[config.mk]
export PLATFORM = ihp-sg13g2
export DESIGN_NAME = seg_execute_ex_mem_latch
export DESIGN_NICKNAME = d
export VERILOG_FILES = /design/src/rtl/seg_execute_ex_mem_latch.sv
export SDC_FILE = /design/constraint.sdc
export NUM_CORES = 1
export LEC_CHECK = 0
export BUFFER_PORTS_ARGS = -buffer_cell sg13g2_buf_2
export CORE_MARGIN = 17
export CORE_UTILIZATION = 40
export CTS_BUF_LIST = sg13g2_buf_2
export DETAILED_ROUTE_END_ITERATION = 16
export MAX_ROUTING_LAYER = Metal4
export PLACE_DENSITY = 0.72
export RECOVER_POWER = 100
export SYNTH_ARGS = -nofsm -noshare
export SYNTH_HDL_FRONTEND = slang
export SYNTH_SLANG_ARGS = --single-unit
[constraint.sdc]
create_clock -name i_clk -period 1.3 [get_ports i_clk]
set_input_delay 0.13 -clock i_clk [delete_from_list [all_inputs] [get_ports i_clk]]
set_output_delay 0.13 -clock i_clk [all_outputs]
set_load 0.005 [all_outputs]
[src/rtl/seg_execute_ex_mem_latch.sv]
// seg_execute_ex_mem_latch: EX/MEM pipeline register with BEQ/BNE redirect, stall, flush, squash; optional counters via EXMEM_PERF_CNT_EN
module seg_execute_ex_mem_latch #(
    parameter int LEN    = 32,
    parameter int NB_REG = 5,
    parameter int NB_CNT = 32
) (
    input  logic              i_clk,
    input  logic              i_rst_n,
    input  logic              i_enable,
    input  logic              i_stall,
    input  logic              i_flush,
    input  logic              i_valid,
    input  logic [LEN-1:0]    i_alu_out,
    input  logic              i_zero,
    input  logic [LEN-1:0]    i_data_b,
    input  logic [NB_REG-1:0] i_rd,
    input  logic [LEN-1:0]    i_branch_target,
    input  logic [5:0]        i_ctl,
    output logic              o_valid,
    output logic [LEN-1:0]    o_alu_out,
    output logic [LEN-1:0]    o_data_b,
    output logic [NB_REG-1:0] o_rd,
    output logic              o_mem_read,
    output logic              o_mem_write,
    output logic              o_reg_write,
    output logic              o_mem_to_reg,
    output logic              o_pc_src,
    output logic [LEN-1:0]    o_branch_target,
    output logic [NB_CNT-1:0] o_instr_cnt,
    output logic [NB_CNT-1:0] o_bubble_cnt
);
    logic              load, bubble, keep, taken;
    logic              valid_q, taken_q;
    logic [3:0]        ctl_q;
    logic [LEN-1:0]    alu_q, data_b_q, target_q;
    logic [NB_REG-1:0] rd_q;

    assign load   = i_enable & ~i_stall;
    assign bubble = i_flush | o_pc_src;
    assign keep   = i_valid & ~bubble;
    assign taken  = i_valid & ((i_ctl[5] & i_zero) | (i_ctl[4] & ~i_zero));

    // Latch EX results on loading edges; a redirect in flight squashes the wrong-path
    // instruction, which also drops taken_q so the pulse lasts one loading cycle and
    // holds unchanged through stall or disabled cycles.
    always_ff @(posedge i_clk or negedge i_rst_n) begin
        if (!i_rst_n) begin
            valid_q  <= 1'b0;
            taken_q  <= 1'b0;
            ctl_q    <= '0;
            alu_q    <= '0;
            data_b_q <= '0;
            rd_q     <= '0;
            target_q <= '0;
        end else if (load) begin
            valid_q  <= keep;
            taken_q  <= keep & taken;
            ctl_q    <= bubble ? '0 : i_ctl[3:0];
            alu_q    <= bubble ? '0 : i_alu_out;
            data_b_q <= bubble ? '0 : i_data_b;
            rd_q     <= bubble ? '0 : i_rd;
            target_q <= bubble ? '0 : i_branch_target;
        end
    end

    assign o_valid         = valid_q;
    assign o_alu_out       = alu_q;
    assign o_data_b        = data_b_q;
    assign o_rd            = rd_q;
    assign o_mem_read      = valid_q & ctl_q[3];
    assign o_mem_write     = valid_q & ctl_q[2];
    assign o_reg_write     = valid_q & ctl_q[1];
    assign o_mem_to_reg    = valid_q & ctl_q[0];
    assign o_pc_src        = taken_q;
    assign o_branch_target = target_q;

`ifdef EXMEM_PERF_CNT_EN
    logic [NB_CNT-1:0] instr_cnt, bubble_cnt;

    // Count real instructions versus bubbles on each loading edge, wrapping naturally
    always_ff @(posedge i_clk or negedge i_rst_n) begin
        if (!i_rst_n) begin
            instr_cnt  <= '0;
            bubble_cnt <= '0;
        end else if (load) begin
            instr_cnt  <= instr_cnt + NB_CNT'(keep);
            bubble_cnt <= bubble_cnt + NB_CNT'(~keep);
        end
    end

    assign o_instr_cnt  = instr_cnt;
    assign o_bubble_cnt = bubble_cnt;
`else
    assign o_instr_cnt  = '0;
    assign o_bubble_cnt = '0;
`endif
endmodule

Word level (Yosys, flattened, before mapping)
Index checks and enable logic that the tools add are counted.

Register bits after elaboration: 107. Input bits: 114. Output and inout port bits: 171. Logic and storage cells: 27.

Multiplexer cells: 5. Bitwise gates (word level): 15.

Operators by type and width (count): $mux 32 (3); $and 1x1->1 (10); $mux 5 (1); $mux 4 (1); $not 1->1 (3); $or 1x1->1 (2).

Depth between registers and ports, before layout
Gate-level depths: netlist of run 1.

Word-level depth: 5. Depth in mapped cells: 6.

Least setup slack after synthesis of run 1
OpenSTA, ideal clock, no wires.

Kind: reg2reg. Start point: register taken_q, in the netlist o_pc_src. End point: register alu_q[0], in the netlist o_alu_out[0]. Library setup time: 0.126 ns. Arrival: 0.628 ns. Required time: 1.174 ns. Setup slack: 0.546 ns. Stages on the path, launching flop included: 7. Buffers on the path: 3. Clock period less this slack: 0.754 ns. Cell sequence: dfrbpq_1 nor2_1 nand2_1 buf_4 buf_16 buf_16 o21ai_1.

Word-level cells in the longest chain between the ends: 2.

RTL lines: start, declared (RTL line 33) `logic valid_q, taken_q;`; start signal, assigned (RTL line 57) `taken_q <= keep & taken;`; $or 1x1->1 (RTL line 39) `assign bubble = i_flush | o_pc_src;`; $mux 32 (RTL line 59) `alu_q <= bubble ? '0 : i_alu_out;`; end signal, assigned (RTL line 59); end, declared (RTL line 35) `logic [LEN-1:0] alu_q, data_b_q, target_q;`.

Every way passes these cells. A chain may end at the register's enable or synchronous reset.

Worst setup path after layout of run 1
Start point: register taken_q, in the netlist o_pc_src. End point: register data_b_q[15], in the netlist o_data_b[15].

Word-level cells in the longest chain between the ends: 2.

RTL lines: $or 1x1->1 (RTL line 39); $mux 32 (RTL line 60) `data_b_q <= bubble ? '0 : i_data_b;`; end signal, assigned (RTL line 60); end, declared (RTL line 35).

Every way passes these cells.

==> key figures, run 1 <==
Global route
  • All-layer global routing usage: between 10 and 15%
  • First-pass GRT wire length: 35500 um
  • Pin count of the biggest net entering global routing: 17
  • Initial antenna violation count: 0
  • Vias in the first global route: ~4.8k
  • Gr ovfl total: 0

Drt
  • Detailed Route WL: 23600 um
  • DRC Markers: 0
  • DR WL/cell: between 20 and 30 um
  • Vias: 4488
  • Drt pass-1 iters: 4
  • Initial DRC count: 260
  • ANT nets after route: 0
  • Vias per cell: between 4 and 5

Logic synthesis
  • Syn avg cell area: 16.2 um2
  • Post-synth top flop: dfrbpq_1
  • Post-synth top cells: 107 x dfrbpq_1, 107 x inv_1, 107 x nand2_1, 107 x o21ai_1, 70 x buf_1
  • Yosys top cell by area: dfrbpq_1
  • Synth Cell Area: 8550 um2
  • Synthesis-stage register bit count: 107
  • Post-Synthesis Cells: around 530
  • Area share of the largest cell type after synthesis: ~60%
  • Synth warn: 1
  • Post-synthesis sequential area ratio: about three fifths
  • Distinct cells, synth: 16
  • Ranking of synthesized cells by area: dfrbpq_1 61%, o21ai_1 11%, nand2_1 9.1%

Clocking
  • CTS Sinks: roughly 110
  • Post-CTS setup buffers: 0
  • Clk Latency, worst-skew pair: ~0.34 ns
  • CTS buffer count: 17
  • TritonCTS clock tree: built
  • Htree depth: 4
  • Clock Tree Root: buf_2
  • CTS clk-pin slew, worst paths: approximately 0.090 ns
  • Buffers from clock root to sink, at most: 2

Placement
  • Pre-CTS setup slack: 0.277 ns
  • Port Buffers: 220
  • HPWL after DPL: between 15000 and 20000 um
  • Gpl congestion: just under 0.8

Worst setup path
  • Cell mode on critical path: buf_1
  • Max stage delay on crit path: 0.22 ns
  • CP Buf/Inv Count: 3
  • Critical R2R Capture: o_data_b[15]$_DFFE_PN0P_
  • Crit start category: flop
  • Worst reg2reg path depth: 6
  • Reg2reg setup slack: about 0.19 ns
  • Critical Path Fanout Max: 8
  • Worst-path cell chain: nor2_1, nand2_1, buf_4, buf_1, buf_1, o21ai_1
  • Largest delay share family, worst path: buffers and inverters
  • Critical Path AT: roughly 1.3 ns
  • Worst Setup SP: o_pc_src$_DFFE_PN0P_
  • CP Capture Point: o_data_b[15]$_DFFE_PN0P_
  • Critical path type: reg -> reg
  • Setup crit end kind: flop
  • Worst flop-to-flop path startpoint: o_pc_src$_DFFE_PN0P_
  • Worst Path Required: around 1.5 ns
  • CP Depth: 6
  • Slowest cell on the critical path: dfrbpq_1

Timing
  • Final min period: ~1.1 ns
  • Final hold vios: 0
  • RSZ-0062 raised after global routing: no
  • Worst-margin pin slew: 0.232 ns
  • Skew final: 0.0155 ns
  • F_max: approximately 900 MHz
  • Max-fanout violation count: 1
  • Final WS setup: 0.189 ns
  • Final Max Tran Viols: 0
  • Setup violations, final: 0
  • Slew headroom: between 90 and 100%
  • Final TNS setup: 0 ns
  • Fin crit share: 85.5%

Die
  • Row count: 38
  • Die Area: about 32000 um2
  • Die X-Extent: 180 um
  • IO Pins: 285
  • Starting Density: just over 40%
  • Core Area: between 20000 and 25000 um2
  • Die Y: 180 um
  • TAP cells: 0

Outcome
  • Failing checks: max-fanout violations
  • Outcome: finished with violations

Layout
  • Final #Nets: 1028
  • P&R area growth vs syn: 45.0%
  • Ant diodes: 0
  • Share of cells above drive strength 1: 14.7%

Power and ir drop
  • PD cells: approximately 550 nW/um2
  • Lkg Pwr: between 600 and 700 nW
  • Maximum vdd drop: 5820 uV

Flow run
  • Max_cap viols: 0

Hold path
  • HP Start: i_enable
  • Hold crit path type: in -> reg
## where the power goes
group,switching [mW],total [mW],internal [mW]
Sequential,0.118,4.96,4.84
Clock,0.670,0.939,0.269
Combinational,0.449,0.925,0.476
## repair_timing
action / CTS / global route
hold buffers: 109 / 0
endpoints found under the hold margin: 108 / 0
gates resized for setup: 0 / 0
## worst min-delay path by stage
stage	to	slack, ns	cells past startpoint
6_report	o_pc_src$_DFFE_PN0P_	0.08	3
5_1_grt	o_pc_src$_DFFE_PN0P_	0.03	3
4_1_cts	o_pc_src$_DFFE_PN0P_	0.02	3
3_5_place_dp	o_branch_target[9]$_DFFE_PN0P_	0.27	2
3_3_place_gp	o_branch_target[4]$_DFFE_PN0P_	0.27	2
2_1_floorplan	ctl_q[0]$_DFFE_PN0P_	0.23	0
## through the flow
| step | power, mW | util (%) | cell area, um2 | hold slack (ns) | instances |
|---|---|---|---|---|---|
| final | 6.83 | 59.3 | 12400 | 0.0811 | 917 |
| after global routing | 7.08 | 59.3 | 12400 | 0.0290 | 917 |
| after CTS | 6.91 | 60.4 | 12600 | 0.0221 | 917 |
| after detailed placement | 5.83 | 51.1 | 10700 | 0.275 | 786 |
| after global placement | 5.81 | 51.0 | 10700 | 0.271 | 785 |
| after floorplan | 5.35 | - | 9000 | 0.227 | 589 |
## layout make-up
type                            count  area [um2]
Clock inverter                      5        27.2
Tie cell                           64         464
Timing Repair Buffer              394        4080
Inverter                          107         582
Clock buffer                       17         154
Fill cell                        1113        8500
Sequential cell                   107        5240
Multi-Input combinational cell    223        1840
## cells in the final DEF, fill, tap and decap left out
master	count
and2_1	4
buf_1	168
buf_2	131
buf_4	3
dfrbpq_1	107
dlygate4sd3_1	109
inv_1	112
mux2_1	1
nand2_1	107
nand2b_1	1
nand4_1	1
nor2_1	1
nor2b_2	1
o21ai_1	107
tielo	64
## layer usage
layer,track usage (%),routed length (um)
Metal4,0.110,714
Metal5,-,0
Metal2,23.4,11900
Metal3,15.9,11000
## flip-flops by register name, summed over array words and instances, names as in the netlist
name and cells:
o_alu_out 32, o_branch_target 32, o_data_b 32, o_rd 5, ctl_q 4, o_pc_src 1, o_valid 1
## cells by family (layout without fill, tap and decap cells)
logic type / Yosys count / in the layout / synth area share, %
AOI/OAI and AO/OA: 107 / 107 / 11.4
and+or+nand+nor: 115 / 115 / 9.98
other: 1 / 64 / 0.0849
DFF: 107 / 107 / 61.3
buffers and inverters: 195 / 523 / 17.0
muxes: 1 / 1 / 0.212
## tightest hold or removal path: cells and delay by family
family | cells | cell delay (ns)
buf+inv | 1 | 0.06
compound gates | 1 | 0.07
simple gates | 1 | 0.13
(Power assumes the default switching activity.)
==> run 2: changes to the inputs <==
--- a/config.mk
+++ b/config.mk
@@ -6,12 +6,12 @@
 export NUM_CORES = 1
 export LEC_CHECK = 0
 export BUFFER_PORTS_ARGS = -buffer_cell sg13g2_buf_2
-export CORE_MARGIN = 17
-export CORE_UTILIZATION = 40
+export CORE_MARGIN = 25
+export CORE_UTILIZATION = 47
 export CTS_BUF_LIST = sg13g2_buf_2
 export DETAILED_ROUTE_END_ITERATION = 16
 export MAX_ROUTING_LAYER = Metal4
-export PLACE_DENSITY = 0.72
+export PLACE_DENSITY = 0.86
 export RECOVER_POWER = 100
 export SYNTH_ARGS = -nofsm -noshare
 export SYNTH_HDL_FRONTEND = slang
==> run 2 against run 1 <==
- the run still ends with max-fanout violations unresolved
- critical path type unchanged
- sequential share of layout area rose by 0.34 points
- via count rose by 7.0%
- sequential power barely moved
- first-iteration DRC count rose by 49%
- largest cell class unchanged
- combinational power rose by 5.0%
- clock-buffer cell count did not move
- die area rose by 5.3%
- critical path depth did not move
- routed wire length rose by 20%
==> key figures, run 2 (synthesized netlist as in run 1, its figures left out) <==
Outcome
  • Outcome: finished with violations
  • Failing checks: max-fanout violations

Timing
  • Final min period: 1.15 ns (+0.0417 ns)
  • Final hold vios: 0 (unchanged)
  • Fin crit share: 88.7% (+3.2 points)
  • Setup violations, final: 0 (unchanged)
  • F_max: 867 MHz (-3.6%)
  • Final TNS setup: 0 ns (unchanged)
  • Slew headroom: 89.6% (-1.1 points)
  • Worst-margin pin slew: 0.260 ns (+0.0273 ns)
  • Max-fanout violation count: 1 (unchanged)
  • Final Max Tran Viols: 0 (unchanged)
  • Skew final: 0.0105 ns (-0.00503 ns)
  • RSZ-0062 raised after global routing: no

Hold path
  • Worst hold path cell count: 3 (unchanged)
  • WHS Endpoint: o_pc_src$_DFFE_PN0P_
  • HP Start: i_stall
  • Hold crit path type: in -> reg

Worst setup path
  • Cell mode on critical path: buf_1
  • Critical Path AT: 1.35 ns (+0.04 ns)
  • Max stage delay on crit path: 0.22 ns (about the same)
  • Worst flop-to-flop path startpoint: o_pc_src$_DFFE_PN0P_
  • Crit start category: flop
  • Reg2reg setup slack: 0.15 ns (-0.04 ns)
  • CP Buf/Inv Count: 3 (unchanged)
  • Critical R2R Capture: o_alu_out[4]$_DFFE_PN0P_
  • Worst reg2reg path depth: 6 (unchanged)
  • Largest delay share family, worst path: buffers and inverters
  • Worst Path Required: 1.49 ns (about the same)
  • Slowest cell on the critical path: dfrbpq_1
  • Worst Setup SP: o_pc_src$_DFFE_PN0P_
  • Worst-path cell chain: nor2_1, nand2_1, buf_4, buf_1, buf_1, o21ai_1
  • Critical path type: reg -> reg
  • Critical Path Fanout Max: 8 (unchanged)
  • Setup crit end kind: flop

Placement
  • HPWL after DPL: 19200 um (+15%)
  • Gpl congestion: 0.794 (+2.9%)
  • Port Buffers: 220 (unchanged)
  • Placed inst area: 10600 um2 (-0.68%)

Layout
  • Share of cells above drive strength 1: 14.9% (+0.16 points)
  • Post-route design area: 12300 um2 (-0.81%)
  • Final #Nets: 1018 (-0.97%)
  • Ant diodes: 0 (unchanged)
  • Most frequent cells in the layout: 161 x buf_1, 131 x buf_2, 112 x inv_1
  • P&R area growth vs syn: 43.8%
  • Core Util, Final: 69.1% (+9.8 points)
  • Commonest non-fill, non-tap cell in the layout: buf_1

Clocking
  • CTS Sinks: 107 (unchanged)
  • CTS buffer count: 17 (unchanged)
  • Htree depth: 4 (unchanged)
  • Buffers from clock root to sink, at most: 2 (unchanged)
  • Clk Latency, worst-skew pair: 0.34 ns (about the same)
  • TritonCTS clock tree: built
  • CTS clk-pin slew, worst paths: 0.08 ns (about the same)
  • Clock Tree Root: buf_2

Global route
  • Initial antenna violation count: 0 (unchanged)
  • Pin count of the biggest net entering global routing: 17 (unchanged)
  • First-pass GRT wire length: 39900 um (+12%)
  • All-layer global routing usage: 15.2% (+1.9 points)
  • Vias in the first global route: 4751 (-0.75%)
  • Gr ovfl total: 0 (unchanged)

Drt
  • Drt pass-1 iters: 4 (unchanged)
  • Metal4 wire length: 1670 um (+130%)
  • Detailed Route WL: 28300 um (+20%)
  • Vias: 4804 (+7.0%)
  • DRC Markers: 0 (unchanged)
  • Initial DRC count: 387 (+49%)
  • DR WL/cell: 31.2 um (+21%)
  • DRT Metal2 WL: 14000 um (+18%)
  • ANT nets after route: 0 (unchanged)
  • Metal3 wire len: 12600 um (+14%)
  • Vias per cell: 5.30 (+8.2%)

Die
  • Die Area: 34200 um2 (+5.3%)
  • Starting Density: 48.1% (+7.2 points)
  • TAP cells: 0 (unchanged)
  • Die Y: 185 um (+2.6%)
  • Core Area: 17800 um2 (-15%)
  • Row count: 35 (-7.9%)
  • IO Pins: 285 (unchanged)
  • Die X-Extent: 185 um (+2.6%)

Flow run
  • Max_cap viols: 0 (unchanged)

Power and ir drop
  • Maximum vdd drop: 19900 uV (+240%)
  • PD cells: 560 nW/um2 (+1.6%)
  • Lkg Pwr: 437 nW (-29%)
==> run 2: cell count changes in the layout (fill, tap and decap cells not counted), sizes merged <==
cell	delta
buf	-7
dlygate4sd3	-3
==> run 2: worst max path at each step <==
| stage | slack [ns] | depth (start not counted) | to |
|---|---|---|---|
| 6_report | 0.15 | 6 | o_alu_out[4]$_DFFE_PN0P_ |
| 5_1_grt | 0.09 | 6 | o_rd[4]$_DFFE_PN0P_ |
| 4_1_cts | 0.30 | 6 | o_rd[4]$_DFFE_PN0P_ |
| 3_5_place_dp | 0.26 | 6 | o_branch_target[18]$_DFFE_PN0P_ |
| 3_3_place_gp | 0.28 | 6 | o_branch_target[23]$_DFFE_PN0P_ |
| 2_1_floorplan | 0.55 | 6 | o_alu_out[0]$_DFFE_PN0P_ |
==> run 2: what timing repair did <==
action / 4_1_cts / 5_1_grt
setup buffers: 0 / 0
endpoints found under the hold margin: 107 / 0
resized for setup: 0 / 0
hold buffers: 106 / 0
==> run 2: per-layer routing <==
layer	part of all wire [%]	GRT usage [%]
Metal2	49	27.7
Metal4	5.9	0.795
Metal3	45	16.8
Metal5	0	-
==> run 2: power by group <==
group	total, mW	switching, mW	internal, mW
sequential	4.97	0.122	4.85
clock	0.938	0.669	0.268
combinational	0.971	0.501	0.470
==> run 2: area by class of cell <==
cell class	count	area, um2
Fill cell	842	5490
Sequential cell	107	5240
Timing Repair Buffer	384	3980
Multi-Input combinational cell	223	1840
Inverter	107	582
Tie cell	64	464
Clock buffer	17	154
Clock inverter	5	27.2
==> run 2: worst min-delay path: stages <==
cell,delay [ns]
buf_2,0.07
nor2b_2,0.08
o21ai_1,0.08
==> run 2: through the flow <==
step,worst slack (ns),std cells,hold WS [ns],total power [mW]
after CTS,0.304,907,0.00608,6.89
after global placement,0.280,779,0.270,5.81
final,0.147,907,0.0484,6.88
after detailed placement,0.258,779,0.275,5.84
after global routing,0.0949,907,0.00173,7.10
after floorplan,0.546,589,0.227,5.35
==> run 3: changes to the inputs <==
--- a/config.mk
+++ b/config.mk
@@ -7,11 +7,11 @@
 export LEC_CHECK = 0
 export BUFFER_PORTS_ARGS = -buffer_cell sg13g2_buf_2
 export CORE_MARGIN = 25
-export CORE_UTILIZATION = 47
+export CORE_UTILIZATION = 40
 export CTS_BUF_LIST = sg13g2_buf_2
 export DETAILED_ROUTE_END_ITERATION = 16
 export MAX_ROUTING_LAYER = Metal4
-export PLACE_DENSITY = 0.86
+export PLACE_DENSITY = 0.75
 export RECOVER_POWER = 100
 export SYNTH_ARGS = -nofsm -noshare
 export SYNTH_HDL_FRONTEND = slang
==> constraint.sdc (replaced) <==
create_clock -name i_clk -period 1.45 [get_ports i_clk]
set_input_delay 0.145 -clock i_clk [delete_from_list [all_inputs] [get_ports i_clk]]
set_output_delay 0.145 -clock i_clk [all_outputs]
set_load 0.005 [all_outputs]
==> run 3 against run 2 <==
- the flow still finishes with violations (max-fanout violations)
- largest cell class unchanged
- final area grew 0.27%
- first-iteration DRC count shrank 35%
- largest power group unchanged
- sequential power shrank 10%
- worst setup slack lost 0.13 ns
==> key figures, run 3 (synthesized netlist as in run 1, its figures left out) <==
Global route
  • Pin count of the biggest net entering global routing: 17 (unchanged)
  • First-pass GRT wire length: 38400 um (-3.8%)
  • Vias in the first global route: 4734 (-0.36%)
  • Gr ovfl total: 0 (unchanged)
  • Initial antenna violation count: 0 (unchanged)
  • All-layer global routing usage: 12.6% (-2.6 points)

Clocking
  • Buffers from clock root to sink, at most: 2 (unchanged)
  • TritonCTS clock tree: built
  • CTS clk-pin slew, worst paths: 0.08 ns (about the same)
  • Clock Tree Root: buf_2
  • Htree depth: 4 (unchanged)
  • CTS buffer count: 17 (unchanged)
  • Post-CTS setup buffers: 0 (unchanged)
  • Clk Latency, worst-skew pair: 0.33 ns (about the same)
  • CTS Sinks: 107 (unchanged)

Worst setup path
  • Slowest cell on the critical path: dlygate4sd3_1
  • Largest delay share family, worst path: buffers and inverters
  • Critical path type: in -> reg
  • Crit start category: primary input
  • Worst-path cell chain: dlygate4sd3_1, buf_2, nor2_1, nand4_1, dlygate4sd3_1, o21ai_1, dlygate4sd3_1
  • Cell mode on critical path: dlygate4sd3_1
  • Worst Path Required: 1.67 ns (+0.18 ns)
  • Reg2reg setup slack: 0.06 ns (-0.09 ns)
  • Critical Path Fanout Max: 2 (-6)
  • Setup crit end kind: flop
  • CP Buf/Inv Count: 4 (+1)
  • Critical Path AT: 1.66 ns (+0.31 ns)
  • Max stage delay on crit path: 0.41 ns (+0.19 ns)

Power and ir drop
  • Lkg Pwr: 622 nW (+42%)
  • Total power: 6.16 mW (-10%)
  • PD cells: 500 nW/um2 (-11%)
  • Maximum vdd drop: 13000 uV (-34%)

Drt
  • Vias per cell: 4.97 (-6.2%)
  • Initial DRC count: 252 (-35%)
  • DR WL/cell: 29.7 um (-4.9%)
  • Vias: 4519 (-5.9%)
  • Drt pass-1 iters: 4 (unchanged)
  • DRC Markers: 0 (unchanged)
  • Detailed Route WL: 27000 um (-4.6%)
  • ANT nets after route: 0 (unchanged)

Die
  • Row count: 38 (+8.6%)
  • Die X-Extent: 196 um (+6.1%)
  • Core Area: 20900 um2 (+17%)
  • Starting Density: 40.9% (-7.2 points)
  • IO Pins: 285 (unchanged)
  • Die Y: 196 um (+6.1%)
  • Die Area: 38500 um2 (+13%)
  • TAP cells: 0 (unchanged)

Flow run
  • Max_cap viols: 0 (unchanged)

Placement
  • Placed inst area: 10600 um2 (about the same)
  • Gpl congestion: 0.782 (-1.5%)
  • Port Buffers: 220 (unchanged)
  • HPWL after DPL: 19400 um (+0.69%)

Layout
  • P&R area growth vs syn: 44.2%
  • Post-route design area: 12300 um2 (+0.27%)
  • Share of cells above drive strength 1: 14.5% (-0.38 points)
  • Core Util, Final: 59.0% (-10 points)
  • Commonest non-fill, non-tap cell in the layout: buf_1
  • Most frequent cells in the layout: 164 x buf_1, 130 x buf_2, 112 x inv_1, 109 x dlygate4sd3_1
  • Ant diodes: 0 (unchanged)
  • Final #Nets: 1021 (+0.29%)

Timing
  • Final Max Tran Viols: 0 (unchanged)
  • Worst-margin pin slew: 0.254 ns (-0.00563 ns)
  • Final hold vios: 0 (unchanged)
  • Slew headroom: 89.9% (+0.22 points)
  • Final hold slack: 0.168 ns (+0.120 ns)
  • F_max: 697 MHz
  • Fin crit share: 99.0%
  • Final min period: 1.43 ns
  • Max-fanout violation count: 1 (unchanged)
  • Final TNS setup: 0 ns (unchanged)
  • Setup violations, final: 0 (unchanged)
  • Skew final: 0.0127 ns (+0.00221 ns)

Outcome
  • Outcome: finished with violations
  • Failing checks: max-fanout violations

Hold path
  • Hold crit path type: in -> reg
run 3: cell types whose count changed in the layout (fill, tap and decap cells not counted), sizes merged:
cell	before	now
dlygate4sd3	106	109
run 3: worst paths after layout:
kind | startpoint | end | depth (start not counted)
worst max-delay path | i_flush | o_pc_src$_DFFE_PN0P_ | 7
worst min-delay path | i_enable | ctl_q[3]$_DFFE_PN0P_ | 4
worst max register to register | o_pc_src$_DFFE_PN0P_ | o_pc_src$_DFFE_PN0P_ | 5
worst min register to register | o_data_b[25]$_DFFE_PN0P_ | o_data_b[25]$_DFFE_PN0P_ | 2
max in group asynchronous | i_rst_n | o_branch_target[14]$_DFFE_PN0P_ | 3
min in group asynchronous | i_rst_n | o_data_b[3]$_DFFE_PN0P_ | 2
run 3: routing by layer:
layer   track usage (%)  up-vias  routed length (um)
Metal4                0        0                 603
Metal2             21.9     2117               13500
Metal5                -        -                   0
Metal1                -     2318                   -
Metal3             15.3       84               12900
run 3: power by group:
part | internal (mW) | total, mW | switching, mW
Clock | 0.241 | 0.860 | 0.618
Combinational | 0.423 | 0.852 | 0.429
Sequential | 4.34 | 4.45 | 0.107
Total | 5.01 | 6.16 | 1.15
run 3: worst register-to-register path: stages (launching register included):
cell	delay (ns)
dfrbpq_1	0.21
nor2_1	0.10
nand4_1	0.12
dlygate4sd3_1	0.41
o21ai_1	0.04
dlygate4sd3_1	0.39
run 3: repair_timing:
action                                 4_1_cts  5_1_grt
hold buffers                               106        3
resized for setup                            0        0
endpoints found under the hold margin      107        1
run 3: per-stage QoR:
stage               worst slack [ns]  instances
floorplan                      0.696        589
global placement               0.442        779
detailed placement             0.394        779
CTS                            0.423        907
global route                -0.00317        910
finish                        0.0152        910
run 3: layout make-up:
cell class / instances / area [um2]
tie cells: 64 / 464
fillers: 1110 / 8570
flip-flops and latches: 107 / 5240
clock inverters: 5 / 27.2
multi-input cells: 223 / 1840
repair buffers: 387 / 4010
clock buffers: 17 / 154
inverters: 107 / 582
